`src/rtl/bw_pkg.sv`:
```
// bw_pkg: shared FSM encoding, default widths and counter sizing for the
// Baugh-Wooley multiplier/divider datapaths.
package bw_pkg;
   typedef enum logic [1:0] {IDLE, ABS, DIV, FIX} state_e;
   localparam int BW_DW = 12;
   localparam int BW_VW = 5;
   function automatic int cnt_w(input int n);
      return (n > 1) ? $clog2(n) : 1;
   endfunction
endpackage

```
`src/rtl/div_restore_step.sv`:
```
// div_restore_step: one restoring-division iteration; shifts the next dividend
// bit into the partial remainder and subtracts |b| when it fits.
module div_restore_step #(
   parameter int VW = 5
) (
   input  logic [VW:0]   pr_i,
   input  logic [VW-1:0] bmag_i,
   input  logic          bit_i,
   output logic [VW:0]   pr_o,
   output logic          q_o
);
   logic [VW:0] t;
   always_comb begin
      t = {pr_i[VW-1:0], bit_i};
      q_o = (t >= {1'b0, bmag_i});
      pr_o = q_o ? t - {1'b0, bmag_i} : t;
   end
endmodule

```
`src/rtl/bw_seq_divider.sv`:
```
// bw_seq_divider: sequential signed restoring divider, truncating quotient.
// Define BW_DIV_DVZ_EN to short-circuit zero divisors and raise dvz.
module bw_seq_divider
   import bw_pkg::*;
#(
   parameter int DW = BW_DW,
   parameter int VW = BW_VW
) (
   input  logic          clk,
   input  logic          rst_n,
   input  logic          start,
   input  logic [DW-1:0] dividend,
   input  logic [VW-1:0] divisor,
   output logic          busy,
   output logic          done,
   output logic [DW-1:0] quotient,
   output logic [VW-1:0] remainder,
   output logic          dvz
);
   localparam int CW = cnt_w(DW);
   state_e        state_q, state_d;
   logic [DW-1:0] amag_q, amag_d, quotient_q, quotient_d;
   logic [VW-1:0] bmag_q, bmag_d, remainder_q, remainder_d;
   logic [VW:0]   pr_q, pr_d, step_pr, rfix;
   logic [CW-1:0] cnt_q, cnt_d;
   logic          sq_q, sq_d, sr_q, sr_d, done_q, done_d, dvz_q, dvz_d, step_q, dz;
`ifdef BW_DIV_DVZ_EN
   assign dz = (bmag_q == '0);
`else
   assign dz = 1'b0;
`endif
   // amag_q holds the raw dividend, then |a|, then shifts quotient bits in as a's bits shift out
   div_restore_step #(.VW(VW)) u_step (
      .pr_i(pr_q), .bmag_i(bmag_q), .bit_i(amag_q[DW-1]), .pr_o(step_pr), .q_o(step_q)
   );
   always_ff @(posedge clk or negedge rst_n) begin
      if (!rst_n) state_q <= IDLE;
      else state_q <= state_d;
   end
   always_comb begin
      state_d = (state_q == IDLE) ? (start ? ABS : IDLE) :
                (state_q == ABS)  ? (dz ? FIX : DIV) :
                (state_q == DIV)  ? ((cnt_q == '0) ? FIX : DIV) : IDLE;
   end
   always_comb begin
      amag_d = amag_q;
      bmag_d = bmag_q;
      pr_d = pr_q;
      cnt_d = cnt_q;
      sq_d = sq_q;
      sr_d = sr_q;
      quotient_d = quotient_q;
      remainder_d = remainder_q;
      done_d = 1'b0;
      dvz_d = dvz_q;
      rfix = sr_q ? -pr_q : pr_q;
      if (state_q == IDLE && start) begin
         amag_d = dividend;
         bmag_d = divisor;
         sq_d = dividend[DW-1] ^ divisor[VW-1];
         sr_d = dividend[DW-1];
         dvz_d = 1'b0;
      end
      if (state_q == ABS) begin
         amag_d = sr_q ? -amag_q : amag_q;
         bmag_d = bmag_q[VW-1] ? -bmag_q : bmag_q;
         pr_d = '0;
         cnt_d = CW'(DW - 1);
      end
      if (state_q == DIV) begin
         pr_d = step_pr;
         amag_d = {amag_q[DW-2:0], step_q};
         cnt_d = cnt_q - CW'(1);
      end
      if (state_q == FIX) begin
         quotient_d = dz ? '0 : (sq_q ? -amag_q : amag_q);
         remainder_d = dz ? '0 : rfix[VW-1:0];
         dvz_d = dz;
         done_d = 1'b1;
      end
   end
   always_ff @(posedge clk or negedge rst_n) begin
      if (!rst_n) begin
         amag_q <= '0;
         bmag_q <= '0;
         pr_q <= '0;
         cnt_q <= '0;
         sq_q <= 1'b0;
         sr_q <= 1'b0;
         quotient_q <= '0;
         remainder_q <= '0;
         done_q <= 1'b0;
         dvz_q <= 1'b0;
      end else begin
         amag_q <= amag_d;
         bmag_q <= bmag_d;
         pr_q <= pr_d;
         cnt_q <= cnt_d;
         sq_q <= sq_d;
         sr_q <= sr_d;
         quotient_q <= quotient_d;
         remainder_q <= remainder_d;
         done_q <= done_d;
         dvz_q <= dvz_d;
      end
   end
   assign busy = (state_q != IDLE);
   assign done = done_q;
   assign quotient = quotient_q;
   assign remainder = remainder_q;
   assign dvz = dvz_q;
endmodule
```
`config.mk`:
```
export PLATFORM = ihp-sg13g2
export DESIGN_NAME = bw_seq_divider
export DESIGN_NICKNAME = d
export VERILOG_FILES = /design/src/rtl/bw_pkg.sv /design/src/rtl/div_restore_step.sv /design/src/rtl/bw_seq_divider.sv
export SDC_FILE = /design/constraint.sdc
export NUM_CORES = 1
export LEC_CHECK = 0
export ABC_AREA = 1
export BUFFER_PORTS_ARGS = -buffer_cell sg13g2_buf_2
export CAP_MARGIN = 25
export CELL_PAD_IN_SITES_DETAIL_PLACEMENT = 1
export CELL_PAD_IN_SITES_GLOBAL_PLACEMENT = 1
export CORE_AREA = 20 20 146 149
export CTS_BUF_LIST = sg13g2_buf_4 sg13g2_buf_8
export CTS_CLUSTER_DIAMETER = 200
export CTS_CLUSTER_SIZE = 5
export DETAILED_ROUTE_END_ITERATION = 10
export DIE_AREA = 0 0 166 169
export GPL_ROUTABILITY_DRIVEN = 0
export PLACE_DENSITY = 0.68
export SYNTH_ARGS = -nofsm -noshare
export SYNTH_HDL_FRONTEND = slang
export SYNTH_SLANG_ARGS = --single-unit
```
`constraint.sdc`:
```
create_clock -name clk -period 1.7 [get_ports clk]
set_input_delay 0 -clock clk [delete_from_list [all_inputs] [get_ports clk]]
set_output_delay 0 -clock clk [all_outputs]
set_load 0.01 [all_outputs]
```
==> results of run 1 <==
what timing repair did:
action	4_1_cts	5_1_grt
endpoints found under the hold margin	12	1
hold buffers	12	1
setup buffers	0	0
power by group:
group          internal (mW)  switching [mW]  total [mW]
Clock                  0.195           0.241       0.437
Combinational          0.727            1.09        1.82
Sequential              2.29           0.279        2.57
Total                   3.21            1.61        4.82
registers in the layout (all words and copies together), names as in the netlist:
signal / flops
pr_q: 5
sq_q: 1
state_q: 2
done: 1
quotient: 12
bmag_q: 5
amag_q: 12
remainder: 5
sr_q: 1
cnt_q: 4
Yosys cell counts (all sizes together):
| cell type | count | area [sq um] |
|---|---|---|
| dfrbpq | 48 | 2350 |
| nor3 | 3 | 41.7 |
| a221oi | 7 | 102 |
| a22oi | 21 | 228 |
| nor2b | 5 | 49.0 |
| nor2 | 26 | 196 |
| nand2 | 54 | 392 |
| nand2b | 3 | 27.2 |
| or2 | 1 | 9.07 |
| xor2 | 3 | 43.5 |
| and2 | 1 | 9.07 |
| tielo | 1 | 7.26 |
| a21oi | 29 | 263 |
| mux2 | 2 | 36.3 |
| xnor2 | 10 | 145 |
| nand3b | 1 | 12.7 |
| inv | 45 | 245 |
| buf | 11 | 83.5 |
| nand4 | 1 | 10.9 |
| o21ai | 31 | 281 |
| nand3 | 15 | 136 |
| and3 | 1 | 12.7 |
worst max-delay path, stage by stage (launching register included):
cell and delay, ns:
sg13g2_dfrbpq_1 0.22, sg13g2_nor2_2 0.10, sg13g2_nand3_1 0.19, sg13g2_nor3_2 0.17, sg13g2_nand3_1 0.20, sg13g2_nor3_2 0.19
sg13g2_nand2_1 0.12, sg13g2_nand2_1 0.06, sg13g2_nand3_1 0.07, sg13g2_nand2_1 0.04, sg13g2_nand2_1 0.04
through the flow:
stage	cells	total power [mW]	utilization
floorplan	319	3.75	-
global route	395	5.21	0.350
finish	395	4.82	0.350
CTS	394	4.88	0.349
global placement	373	4.35	0.328
detailed placement	373	4.42	0.328
kinds of logic after synthesis:
kind of cell           Yosys count  share of synthesized area
AO/OA/AOI/OAI                   88                      0.187
XOR/XNOR                        13                     0.0403
buffers and inverters           56                     0.0701
flip-flops                      48                      0.502
multiplexers                     2                    0.00775
other                            1                    0.00155
AND/OR/NAND/NOR                111                      0.191
cell usage in the layout, fill, tap and decap left out, types with 2 or more instances in the layout:
| cell | n |
|---|---|
| sg13g2_a21oi_1 | 29 |
| sg13g2_a221oi_1 | 7 |
| sg13g2_a22oi_1 | 21 |
| sg13g2_buf_1 | 25 |
| sg13g2_buf_2 | 40 |
| sg13g2_buf_4 | 9 |
| sg13g2_dfrbpq_1 | 48 |
| sg13g2_dlygate4sd3_1 | 13 |
| sg13g2_inv_1 | 45 |
| sg13g2_mux2_1 | 2 |
| sg13g2_nand2_1 | 54 |
| sg13g2_nand2b_1 | 3 |
| sg13g2_nand3_1 | 15 |
| sg13g2_nor2_1 | 24 |
| sg13g2_nor2_2 | 2 |
| sg13g2_nor2b_1 | 4 |
| sg13g2_nor3_2 | 2 |
| sg13g2_o21ai_1 | 31 |
| sg13g2_xnor2_1 | 10 |
| sg13g2_xor2_1 | 3 |
layout make-up:
cell class / count / area share
clock buffers: 9 / 0.0238
inverters: 45 / 0.0446
multi-input cells: 214 / 0.364
flip-flops and latches: 48 / 0.429
tie cells: 1 / 0.00132
repair buffers: 78 / 0.138
per-layer routing:
layer   up-vias  routed length (um)  GRT usage
Metal5        -                   0          0
Metal4        0                 124   0.000978
Metal3       20                4190     0.0792
Metal1     1264                   -          -
Metal2     1058                5580      0.127
worst max path at each step:
stage,slack (ns),endpoint
finish,0.18,quotient[11]
CTS,0.18,quotient[11]
global route,0.02,quotient[11]
global placement,0.26,quotient[11]
detailed placement,0.20,quotient[11]
floorplan,0.42,quotient[11]
==> results by stage, run 1 <==
STA:
- The final clock period utilization by the worst path is 0.894.
- Setup repair after global routing left no endpoint under its margin.
- The number of max-slew violations in the final report was 0.
- The setup TNS after final layout is 0 ns.
- The post-layout minimum cycle time is 1.52 ns.
- Final hold analysis gives a worst-case slack of 0.0282 ns.
- The final worst clock skew is around 0.0027 ns.
- For the pin with the worst max-slew slack, the measured transition is about 0.29 ns.
- The highest clock rate is roughly 0.66 GHz.
- The final count of hold timing violations came to 0.
- The final setup violation count is 0.
- Setup slack on the critical path of the routed design comes to roughly 0.18 ns.
- The number of max-fanout violations in the final report is 0.
- Headroom to the max-slew limit came out at 0.884.

Setup path:
- The peak fanout along the critical path is 5.
- Across all register-to-register paths, the minimum setup slack is 0.18 ns.
- Counting cells, the worst reg-to-reg path comes to 10.
- The worst setup path is captured at a register.
- Tracing the worst setup path back leads to its startpoint at amag_q[1].
- The type of element launching the critical path is a register.
- The worst setup path is of the reg2reg kind.
- Data on the critical path arrives at its endpoint at 1.64 ns.
- The startpoint of the lowest-slack register-to-register path is amag_q[1].
- STA puts the critical path data required time at between 1.5 and 2 ns.
- The worst reg2reg path endpoint is quotient[11].

Floorplan:
- In this run the standard cell core region covers 0.0157 sq mm.
- The tap cell count is 0.
- The die boundary height is between 150 and 200 um.
- The die is 166 um wide.
- The starting density of the core is 0.299.
- The initialized floorplan defines 33 standard-cell rows.
- The area enclosed by the die boundary is ~0.028 sq mm.
- For this design the top-level I/O count stands at 40.

Final layout:
- The final layout contains between 400 and 500 nets.
- Across the whole layout, storage elements account for 0.00235 sq mm.
- The repair_antennas step left the layout with diodes totalling 0.
- The post-route cell area is 0.00549 sq mm.
- Of the cells placed in the final design, the portion with a size suffix greater than 1 is 0.137.
- The fill cell total of the finished layout is 1,147.
- The area added between synthesis and finish is 17.2%.
- The multi-input combinational cells in the finished layout cover a total of between 0.0015 and 0.002 sq mm.

GRT:
- The maximum number of pins on one net before global-route repair is 9.
- The combined global-route utilization of all metal layers is 0.0503.
- The number of antenna violations at the first check in global routing is 0.
- The remaining global-route overflow is 0.
- The via count of the first global-routing pass was 2,605.
- The first global-routing pass estimated 16,200 um of wire.

Pwr:
- Power spread over the standard cell area amounts to 879 mW/mm^2.
- The leakage power figure is about 630 nW.
- The maximum vdd drop is 17.8 mV.

Clock network:
- The TritonCTS buffer count is 9.
- The number of sinks handled by clock tree synthesis is 48.
- The largest buffer count on any clock path is 2.
- The CTS clock-pin slew for the worst setup and hold paths is 0.04 ns.
- The number of resized instances in the post-cts repair step is 0.
- The H-tree was split into 3 levels.
- TritonCTS built the clock tree.
- The clock insertion delay at the later pin of the skew report is 0.24 ns.
- The root buffer selected by CTS is sg13g2_buf_4.

Routing:
- For this run, design rule violations remaining after detail routing come to 0.
- The length of the first detailed-routing pass in iterations is 4.
- The routed via count divided by cell count is around 5.9.
- Summed over all layers, the routed wires come to 9900 um.
- The first routing iteration left 91 violations.
- The average wire length per cell after detail routing is 25.1 um.
- The total number of vias is 2,342.
- The number of nets still failing antenna checks after routing is 0.

Worst hold path:
- The worst hold path terminates at amag_q[2].
- The kind of path behind the tightest hold check is in2reg.
- The startpoint of the lowest-slack hold path is dividend[2].
- The worst hold path passes through 3 cells.

Synth:
- Of the synthesized area, sequential elements account for 0.502.
- The area of the mapped netlist is 0.00468 sq mm.
- The average cell area after synthesis is 14.7 sq um.
- For this run, the number of Yosys warnings is 1.
- The gate count of the mapped netlist is 319.
- The number of different library cells used by synthesis comes to 26.
- Counting flops and latches in the post-synthesis netlist gives 48.
- Counting every net in the synthesized netlist gives around 340.

Placement:
- Port buffering added 38 buffers.
- Detailed placement finished with a half-perimeter wire length of 7840 um.
- The post-placement cell area is 0.00514 sq mm.
- The minimum setup slack after placement is 0.201 ns.

Run:
- Max-cap violations in this run came to 0.

Outcome:
- The run finished with clean final reports.
(Power assumes the default switching activity.)
==> inputs of run 2 (changes only) <==
--- a/config.mk
+++ b/config.mk
@@ -5,19 +5,19 @@
 export SDC_FILE = /design/constraint.sdc
 export NUM_CORES = 1
 export LEC_CHECK = 0
-export ABC_AREA = 1
 export BUFFER_PORTS_ARGS = -buffer_cell sg13g2_buf_2
 export CAP_MARGIN = 25
 export CELL_PAD_IN_SITES_DETAIL_PLACEMENT = 1
 export CELL_PAD_IN_SITES_GLOBAL_PLACEMENT = 1
-export CORE_AREA = 20 20 146 149
+export CORE_AREA = 20 20 155 158
 export CTS_BUF_LIST = sg13g2_buf_4 sg13g2_buf_8
 export CTS_CLUSTER_DIAMETER = 200
 export CTS_CLUSTER_SIZE = 5
 export DETAILED_ROUTE_END_ITERATION = 10
-export DIE_AREA = 0 0 166 169
+export DIE_AREA = 0 0 175 178
 export GPL_ROUTABILITY_DRIVEN = 0
-export PLACE_DENSITY = 0.68
+export GPL_TIMING_DRIVEN = 1
+export PLACE_DENSITY = 0.67
 export SYNTH_ARGS = -nofsm -noshare
 export SYNTH_HDL_FRONTEND = slang
 export SYNTH_SLANG_ARGS = --single-unit
==> run 2 against run 1 <==
- clock skew grew 0.0067 ns
- fmax grew 2.8%
- setup slack gained 0.042 ns
- global-route usage grew 0.20 points
- worst hold slack lost 0.0095 ns
- clock-buffer cell count is the same
- combinational power grew 19%
- synthesized area grew 13%
- clock power grew 3%
- critical path depth shrank 4
- sequential power is essentially flat
- synthesized cell count grew 13%
- largest cell class is now multi-input gates
==> results by stage, run 2 <==
Setup path:
- The capturing instance or port of the critical path was amag_q[11] (was quotient[11]).
- Cells traversed along the worst timing path: nor3_1 -> nand4_1 -> nor3_2 -> nor3_1 -> o21ai_1 -> o21ai_1 (was nor2_2 -> nand3_1 -> nor3_2 -> nand3_1 -> nor3_2 -> nand2_1 -> nand2_1 -> nand3_1 -> nand2_1 -> nand2_1).
- The peak fanout along the critical path is 8 (was 5).
- The classification of the worst setup path is reg2reg (unchanged).
- The biggest cell delay along the critical path is 0.40 ns (was 0.22 ns).
- The worst reg2reg path endpoint is amag_q[11] (was quotient[11]).
- The arrival time at the worst endpoint is 1.60 ns (was 1.64 ns).
- The combined buffer and inverter count along the critical path came to 0 (unchanged).
- The type of element launching the critical path is a register (unchanged).
- The library cell contributing the largest single delay on the critical path was sg13g2_nand4_1 (was sg13g2_dfrbpq_1).
- The required time at the endpoint of the critical path came to 1.82 ns (about the same).
- The startpoint of the lowest-slack register-to-register path is amag_q[4] (was amag_q[1]).
- The start point of the critical path is amag_q[4] (was amag_q[1]).
- The setup slack of the worst register-to-register path is 0.22 ns (was 0.18 ns).
- The path depth of the worst reg2reg path is 6 (was 10).
- The cell count along the critical path is 6 (was 10).
- The family with the most delay on the worst path is simple AND/OR/NAND/NOR gates (unchanged).
- The endpoint kind of the worst setup timing path is a register (unchanged).

Final layout:
- Commonest non-fill, non-tap cells in the layout: 62 x sg13g2_o21ai_1, 49 x sg13g2_nand2_1, 48 x sg13g2_dfrbpq_1 (was 54 x sg13g2_nand2_1, 48 x sg13g2_dfrbpq_1, 45 x sg13g2_inv_1).
- The leading cell type in the layout, fill and taps excluded is sg13g2_o21ai_1 (was sg13g2_nand2_1).
- The number of nets in the final layout is 452 (was 417).
- The layout cell share with drive strength beyond 1 is 0.119 (was 0.137).
- The post-layout instance count excluding filler cells is 430 (was 395).
- The area added between synthesis and finish is 12.5% (was 17.2%).
- The number of antenna cells inserted was 0 (unchanged).
- The fill cell total of the finished layout came to 1,320 (was 1,147).

STA:
- The highest clock rate is 0.677 GHz (was 0.658 GHz).
- The setup TNS after final layout is 0 ns (unchanged).
- The post-layout minimum cycle time was 1.48 ns (was 1.52 ns).
- The number of max-fanout violations in the final report is 0 (unchanged).
- The final clock period utilization by the worst path is 0.869 (was 0.894).
- The final setup violation count came to 0 (unchanged).
- The headroom to the max-slew limit came to 0.853 (was 0.884).
- The final count of hold timing violations came to 0 (unchanged).
- The number of max-slew violations in the final report is 0 (unchanged).
- The final worst clock skew is 0.00942 ns (was 0.00270 ns).
- The slew at the pin closest to its max-slew limit is 0.370 ns (was 0.291 ns).
- Unrepaired setup endpoints after global routing: false (unchanged).

Placement:
- The detailed placement HPWL is 9100 um (was 7840 um).
- The total of buffers placed on input and output ports is 38 (unchanged).
- The total instance count after detailed placement is 415 (was 373).

Synth:
- Commonest cells in the netlist: 62 x sg13g2_o21ai_1, 49 x sg13g2_nand2_1, 48 x sg13g2_dfrbpq_1 (was 54 x sg13g2_nand2_1, 48 x sg13g2_dfrbpq_1, 45 x sg13g2_inv_1).
- The gate count of the mapped netlist is 360 (was 319).
- The number of warning messages in the yosys log is 1 (unchanged).
- Largest cells by area after synthesis: sg13g2_dfrbpq_1 44%, sg13g2_o21ai_1 11%, sg13g2_nand2_1 6.7% (was sg13g2_dfrbpq_1 50%, sg13g2_nand2_1 8.4%, sg13g2_o21ai_1 6.0%).
- The area of the mapped netlist is 0.00531 sq mm (was 0.00468 sq mm).
- The share of the yosys chip area belonging to registers is 0.443 (was 0.502).
- The library cell with the highest instance count after synthesis is sg13g2_o21ai_1 (was sg13g2_nand2_1).
- The average cell area after synthesis was 14.8 sq um (was 14.7 sq um).
- The area share of the leading cell type in the synthesized netlist is 0.443 (was 0.502).
- The leading area contributor after synthesis is sg13g2_dfrbpq_1 (unchanged).
- The count of cell types in the netlist is 27 (was 26).
- The flop and latch count out of synthesis is 48 (unchanged).
- The synthesized netlist net count is 380 (was 339).
- The prevailing post-synth register cell is sg13g2_dfrbpq_1 (unchanged).

GRT:
- The first-pass GRT wire length is 18,700 um (was 16,200 um).
- The via count of the first global-routing pass was 2,864 (was 2,605).
- The maximum number of pins on one net before global-route repair is 9 (unchanged).
- The number of antenna violations at the first check in global routing is 0 (unchanged).
- The combined global-route utilization of all metal layers was 0.0523 (was 0.0503).
- The remaining global-route overflow is 0 (unchanged).

Routing:
- The Metal3 layer wire length in the routed design is 4790 um (was 4190 um).
- The total detailed-routing wirelength came to 11,600 um (was 9900 um).
- The number of nets still failing antenna checks after routing is 0 (unchanged).
- The number of DRC violations after detailed routing came to 0 (unchanged).
- The length of the first detailed-routing pass in iterations was 4 (unchanged).
- The iteration-0 DRC count of the detailed router is 103 (was 91).
- The total number of vias was 2,685 (was 2,342).
- The total length of routed Metal4 wires was 223 um (was 124 um).
- The routed via count divided by cell count came to 6.24 (was 5.93).
- The sum of routed wire segments on Metal2 is 6630 um (was 5580 um).
- The average wire length per cell after detail routing is 27.1 um (was 25.1 um).

Pwr:
- The maximum vdd drop was 6.16 mV (was 17.8 mV).
- The ratio of total power to cell area was 871 mW/mm^2 (was 879 mW/mm^2).
- The overall power of the completed layout is 5.21 mW (was 4.82 mW).
- The leakage power figure came to 723 nW (was 629 nW).

Clock network:
- The root buffer selected by CTS is sg13g2_buf_4 (unchanged).
- The CTS clock-pin slew for the worst setup and hold paths came to 0.05 ns (was 0.04 ns).
- The CTS tree is built (unchanged).
- The total number of H-tree levels is 3 (unchanged).
- The number of resized instances in the post-cts repair step was 0 (unchanged).
- The largest buffer count on any clock path is 2 (unchanged).
- The clock insertion delay at the later pin of the skew report came to 0.24 ns (about the same).
- The number of sinks handled by clock tree synthesis is 48 (unchanged).
- The number of buffers inserted to repair setup after CTS is 0 (unchanged).
- The TritonCTS buffer count was 9 (unchanged).

Floorplan:
- The I/O pin count came to 40 (unchanged).
- The starting density of the core was 0.299 (about the same).
- The area of the core region is 0.0178 sq mm (was 0.0157 sq mm).
- The area enclosed by the die boundary is 0.0312 sq mm (was 0.0281 sq mm).
- The tap cell count is 0 (unchanged).
- The placement row count is 35 (was 33).
- The die boundary height is 178 um (was 169 um).
- The die width is 175 um (was 166 um).

Worst hold path:
- The kind of path behind the tightest hold check was in2async (was in2reg).

Outcome:
- Run status: finished, final reports clean (unchanged).

Run:
- The reported max-cap violation count is 0 (unchanged).
## run 2: changes by cell type after synthesis, sizes merged, moves of 6 or more
cell    before  now
inv         45   14
o21ai       31   62
nor3         3   16
mux2         2   14
buf         11   20
a21oi       29   21
xor2         3   11
a22oi       21   14
nand2b       3    9
## run 2: worst min path at each step
stage	startpoint	depth (start not counted)	slack [ns]	end
final	rst_n	1	0.02	amag_q[3]
after global routing	rst_n	1	0.02	amag_q[3]
after CTS	start	3	0.01	state_q[0]
after detailed placement	divisor[0]	3	0.17	bmag_q[0]
after global placement	divisor[0]	3	0.16	bmag_q[0]
after floorplan	rst_n	0	0.1	amag_q[0]
## run 2: final cells by class
| type | count | area [sq um] | share of cell area |
|---|---|---|---|
| Clock buffer | 9 | 131 | 0.0219 |
| Tie cell | 1 | 7.26 | 0.00121 |
| Sequential cell | 48 | 2350 | 0.393 |
| Inverter | 14 | 76.2 | 0.0128 |
| Multi-Input combinational cell | 277 | 2700 | 0.451 |
| Timing Repair Buffer | 81 | 713 | 0.119 |
## run 2: repair_timing
action,4_1_cts,5_1_grt
hold endpoints to repair,7,0
endpoints found under the setup margin,0,0
hold buffers,6,0
## run 2: report_power, final
part | switching (mW) | internal, mW
logic | 1.19 | 0.971
clock network | 0.254 | 0.195
registers | 0.351 | 2.25
total | 1.79 | 3.41
## run 2: routing by layer
metal | global-route usage | up-vias | part of all wire
Metal1 | - | 1416 | -
Metal2 | 0.141 | 1235 | 0.57
Metal3 | 0.0755 | 32 | 0.41
Metal4 | 0.000885 | 2 | 0.019
Metal5 | 0 | - | 0.00017
## run 2: per-stage QoR
step                instance area, sq um  hold slack [ns]  utilization  worst slack (ns)
floorplan                           5310           0.0956            -             0.496
global placement                    5750            0.164        0.323             0.327
detailed placement                  5750            0.168        0.323             0.227
CTS                                 5980           0.0141        0.336             0.230
global route                        5980           0.0184        0.336            0.0956
finish                              5980           0.0187        0.336             0.222
## run 2: kinds of logic after synthesis
family | share of synthesized area
DFF | 0.443
muxes | 0.0482
buffers and inverters | 0.0478
and+or+nand+nor | 0.212
xor gates and xnor gates | 0.0629
AOI/OAI and AO/OA | 0.185
other | 0.00137
==> inputs of run 3 (changes only) <==
--- a/config.mk
+++ b/config.mk
@@ -9,15 +9,16 @@
 export CAP_MARGIN = 25
 export CELL_PAD_IN_SITES_DETAIL_PLACEMENT = 1
 export CELL_PAD_IN_SITES_GLOBAL_PLACEMENT = 1
-export CORE_AREA = 20 20 155 158
+export CORE_AREA = 20 20 129 132
 export CTS_BUF_LIST = sg13g2_buf_4 sg13g2_buf_8
 export CTS_CLUSTER_DIAMETER = 200
 export CTS_CLUSTER_SIZE = 5
 export DETAILED_ROUTE_END_ITERATION = 10
-export DIE_AREA = 0 0 175 178
+export DIE_AREA = 0 0 149 152
 export GPL_ROUTABILITY_DRIVEN = 0
 export GPL_TIMING_DRIVEN = 1
-export PLACE_DENSITY = 0.67
+export PLACE_DENSITY = 0.91
+export SETUP_SLACK_MARGIN = 0.4
 export SYNTH_ARGS = -nofsm -noshare
 export SYNTH_HDL_FRONTEND = slang
 export SYNTH_SLANG_ARGS = --single-unit
==> run 3 against run 2 <==
- final cell count fell by 0.23%
- sequential power is 2% higher
- non-clock buffer count shrank 1
- largest power group unchanged
- highest routed layer unchanged
- combinational power grew 3%
==> results by stage, run 3 (synthesis results as in run 2) <==
STA:
- The final clock period utilization by the worst path is 0.750 (was 0.869).
- The setup TNS after final layout is 0 ns (unchanged).
- The final worst clock skew is 0.00799 ns (was 0.00942 ns).
- The post-layout minimum cycle time was 1.27 ns (was 1.48 ns).
- Unrepaired setup endpoints after global routing: true (was false).
- The final count of hold timing violations is 0 (unchanged).
- The minimum hold slack came to 0.0156 ns (was 0.0187 ns).
- The number of max-slew violations in the final report was 0 (unchanged).
- The final setup violation count was 0 (unchanged).
- The headroom to the max-slew limit is 0.894 (was 0.853).
- The highest clock rate is 0.784 GHz (was 0.677 GHz).
- The slew at the pin closest to its max-slew limit is 0.266 ns (was 0.370 ns).
- The number of max-fanout violations in the final report is 0 (unchanged).

GRT:
- The number of antenna violations at the first check in global routing came to 0 (unchanged).
- The first-pass GRT wire length is 18,000 um (was 18,700 um).
- The maximum number of pins on one net before global-route repair is 9 (unchanged).
- The combined global-route utilization of all metal layers is 0.0692 (was 0.0523).
- The remaining global-route overflow is 0 (unchanged).
- The via count of the first global-routing pass is 2,817 (was 2,864).

Final layout:
- The area added between synthesis and finish is 13.8% (was 12.5%).
- The number of nets in the final layout is 451 (was 452).
- Commonest non-fill, non-tap cells in the layout: 62 x sg13g2_o21ai_1, 49 x sg13g2_buf_2, 47 x sg13g2_nand2_1 (was 62 x sg13g2_o21ai_1, 49 x sg13g2_nand2_1, 48 x sg13g2_dfrbpq_1).
- The post-route cell area is 0.00605 sq mm (was 0.00598 sq mm).
- The layout cell share with drive strength beyond 1 was 0.177 (was 0.119).
- The leading cell type in the layout, fill and taps excluded is sg13g2_o21ai_1 (unchanged).
- The final core utilization was 0.527 (was 0.336).
- The number of antenna cells inserted is 0 (unchanged).
- The fill cell total of the finished layout is 838 (was 1,320).

Routing:
- The number of nets still failing antenna checks after routing is 0 (unchanged).
- The routed via count divided by cell count is 6.53 (was 6.24).
- The iteration-0 DRC count of the detailed router is 148 (was 103).
- The length of the first detailed-routing pass in iterations is 4 (unchanged).
- The number of DRC violations after detailed routing is 0 (unchanged).
- The total detailed-routing wirelength was 11,600 um (about the same).
- The total number of vias is 2,801 (was 2,685).
- The average wire length per cell after detail routing is 27.0 um (was 27.1 um).

Worst hold path:
- Counting instances, the worst hold path has a depth of 3.
- The kind of path behind the tightest hold check was in2reg (was in2async).

Pwr:
- The leakage power figure was 319 nW (was 723 nW).
- The ratio of total power to cell area is 881 mW/mm^2 (was 871 mW/mm^2).
- The maximum vdd drop is 8.26 mV (was 6.16 mV).
- The overall power of the completed layout is 5.33 mW (was 5.21 mW).

Setup path:
- The classification of the worst setup path was reg2reg (unchanged).
- The endpoint kind of the worst setup timing path is a register (unchanged).
- The capturing instance or port of the critical path was pr_q[0] (was amag_q[11]).
- The path depth of the worst reg2reg path is 7 (was 6).
- The type of element launching the critical path is a register (unchanged).
- The setup slack of the worst register-to-register path is 0.43 ns (was 0.22 ns).
- The arrival time at the worst endpoint is 1.38 ns (was 1.60 ns).
- The worst reg2reg path endpoint is pr_q[0] (was amag_q[11]).
- The startpoint of the lowest-slack register-to-register path is bmag_q[1] (was amag_q[4]).
- The required time at the endpoint of the critical path is 1.81 ns (was 1.82 ns).
- The peak fanout along the critical path is 7 (was 8).
- The start point of the critical path is bmag_q[1] (was amag_q[4]).

Floorplan:
- The placement row count is 28 (was 35).
- The area enclosed by the die boundary came to 0.0226 sq mm (was 0.0312 sq mm).
- The area of the core region is 0.0115 sq mm (was 0.0178 sq mm).
- The die boundary height was 152 um (was 178 um).
- The I/O pin count is 40 (unchanged).
- The starting density of the core came to 0.463 (was 0.299).
- The die width is 149 um (was 175 um).
- The tap cell count is 0 (unchanged).

Clock network:
- The CTS clock-pin slew for the worst setup and hold paths is 0.05 ns (about the same).
- The root buffer selected by CTS was sg13g2_buf_4 (unchanged).
- The CTS tree is built (unchanged).
- The total number of H-tree levels is 3 (unchanged).
- The largest buffer count on any clock path is 2 (unchanged).
- The TritonCTS buffer count is 9 (unchanged).
- The number of sinks handled by clock tree synthesis came to 48 (unchanged).
- The clock insertion delay at the later pin of the skew report is 0.23 ns (was 0.24 ns).

Outcome:
- Run status: finished, final reports clean (unchanged).

Placement:
- The post-placement cell area came to 0.00571 sq mm (was 0.00575 sq mm).
- The detailed placement HPWL is 8720 um (was 9100 um).
- The total of buffers placed on input and output ports is 38 (unchanged).

Run:
- The reported max-cap violation count is 0 (unchanged).
-- run 3: cell types whose count changed in the layout (fill, tap and decap cells not counted), moves of 2 or more --
cell,delta
sg13g2_buf_1,-12
sg13g2_buf_2,+10
sg13g2_dfrbpq_1,-7
sg13g2_dfrbpq_2,+7
sg13g2_nand2_1,-2
sg13g2_nand2_2,+2
sg13g2_nor3_1,-2
sg13g2_nor3_2,+2
-- run 3: timing repair --
action	in CTS	in global routing
setup buffers	0	4
hold buffers	7	0
hold endpoints to repair	11	0
setup endpoints to repair	3	31
cloned	0	0
pin swaps	0	4
gates resized for setup	2	21
-- run 3: worst min path at each step --
stage,startpoint,end,slack [ns]
floorplan,rst_n,amag_q[0],0.1
global placement,divisor[0],bmag_q[0],0.17
detailed placement,divisor[0],bmag_q[0],0.18
CTS,start,state_q[0],0.008
global route,start,state_q[0],0.01
finish,start,state_q[0],0.02
-- run 3: per-stage QoR --
step	instances	setup slack [ns]
after floorplan	360	0.496
after global placement	409	0.465
after detailed placement	409	0.402
after CTS	425	0.410
after global routing	429	0.319
final	429	0.425
-- run 3: power breakdown --
part / switching, mW / internal, mW / total [mW]
logic: 1.22 / 1.01 / 2.22
registers: 0.400 / 2.26 / 2.66
clock network: 0.247 / 0.195 / 0.443
-- run 3: layout make-up --
type | instances | area (sq um) | share of cell area
Inverter | 14 | 76.2 | 0.0126
Timing Repair Buffer | 80 | 733 | 0.121
Sequential cell | 48 | 2360 | 0.391
Clock buffer | 9 | 131 | 0.0216
Multi-Input combinational cell | 277 | 2730 | 0.452
Tie cell | 1 | 7.26 | 0.00120
-- run 3: worst max-delay path, stage by stage, from the launching register on --
cell	delay (ns)
sg13g2_dfrbpq_2	0.23
sg13g2_nor2b_1	0.09
sg13g2_o21ai_1	0.20
sg13g2_a221oi_1	0.18
sg13g2_buf_2	0.13
sg13g2_nor3_1	0.13
sg13g2_xnor2_1	0.13
sg13g2_o21ai_1	0.07
-- run 3: routing by layer --
| layer | vias up | wire length, um | global-route usage |
|---|---|---|---|
| Metal1 | 1407 | - | - |
| Metal2 | 1307 | 6360 | 0.188 |
| Metal3 | 84 | 4700 | 0.0979 |
| Metal4 | 3 | 515 | 0.000996 |
| Metal5 | - | 15 | 0 |
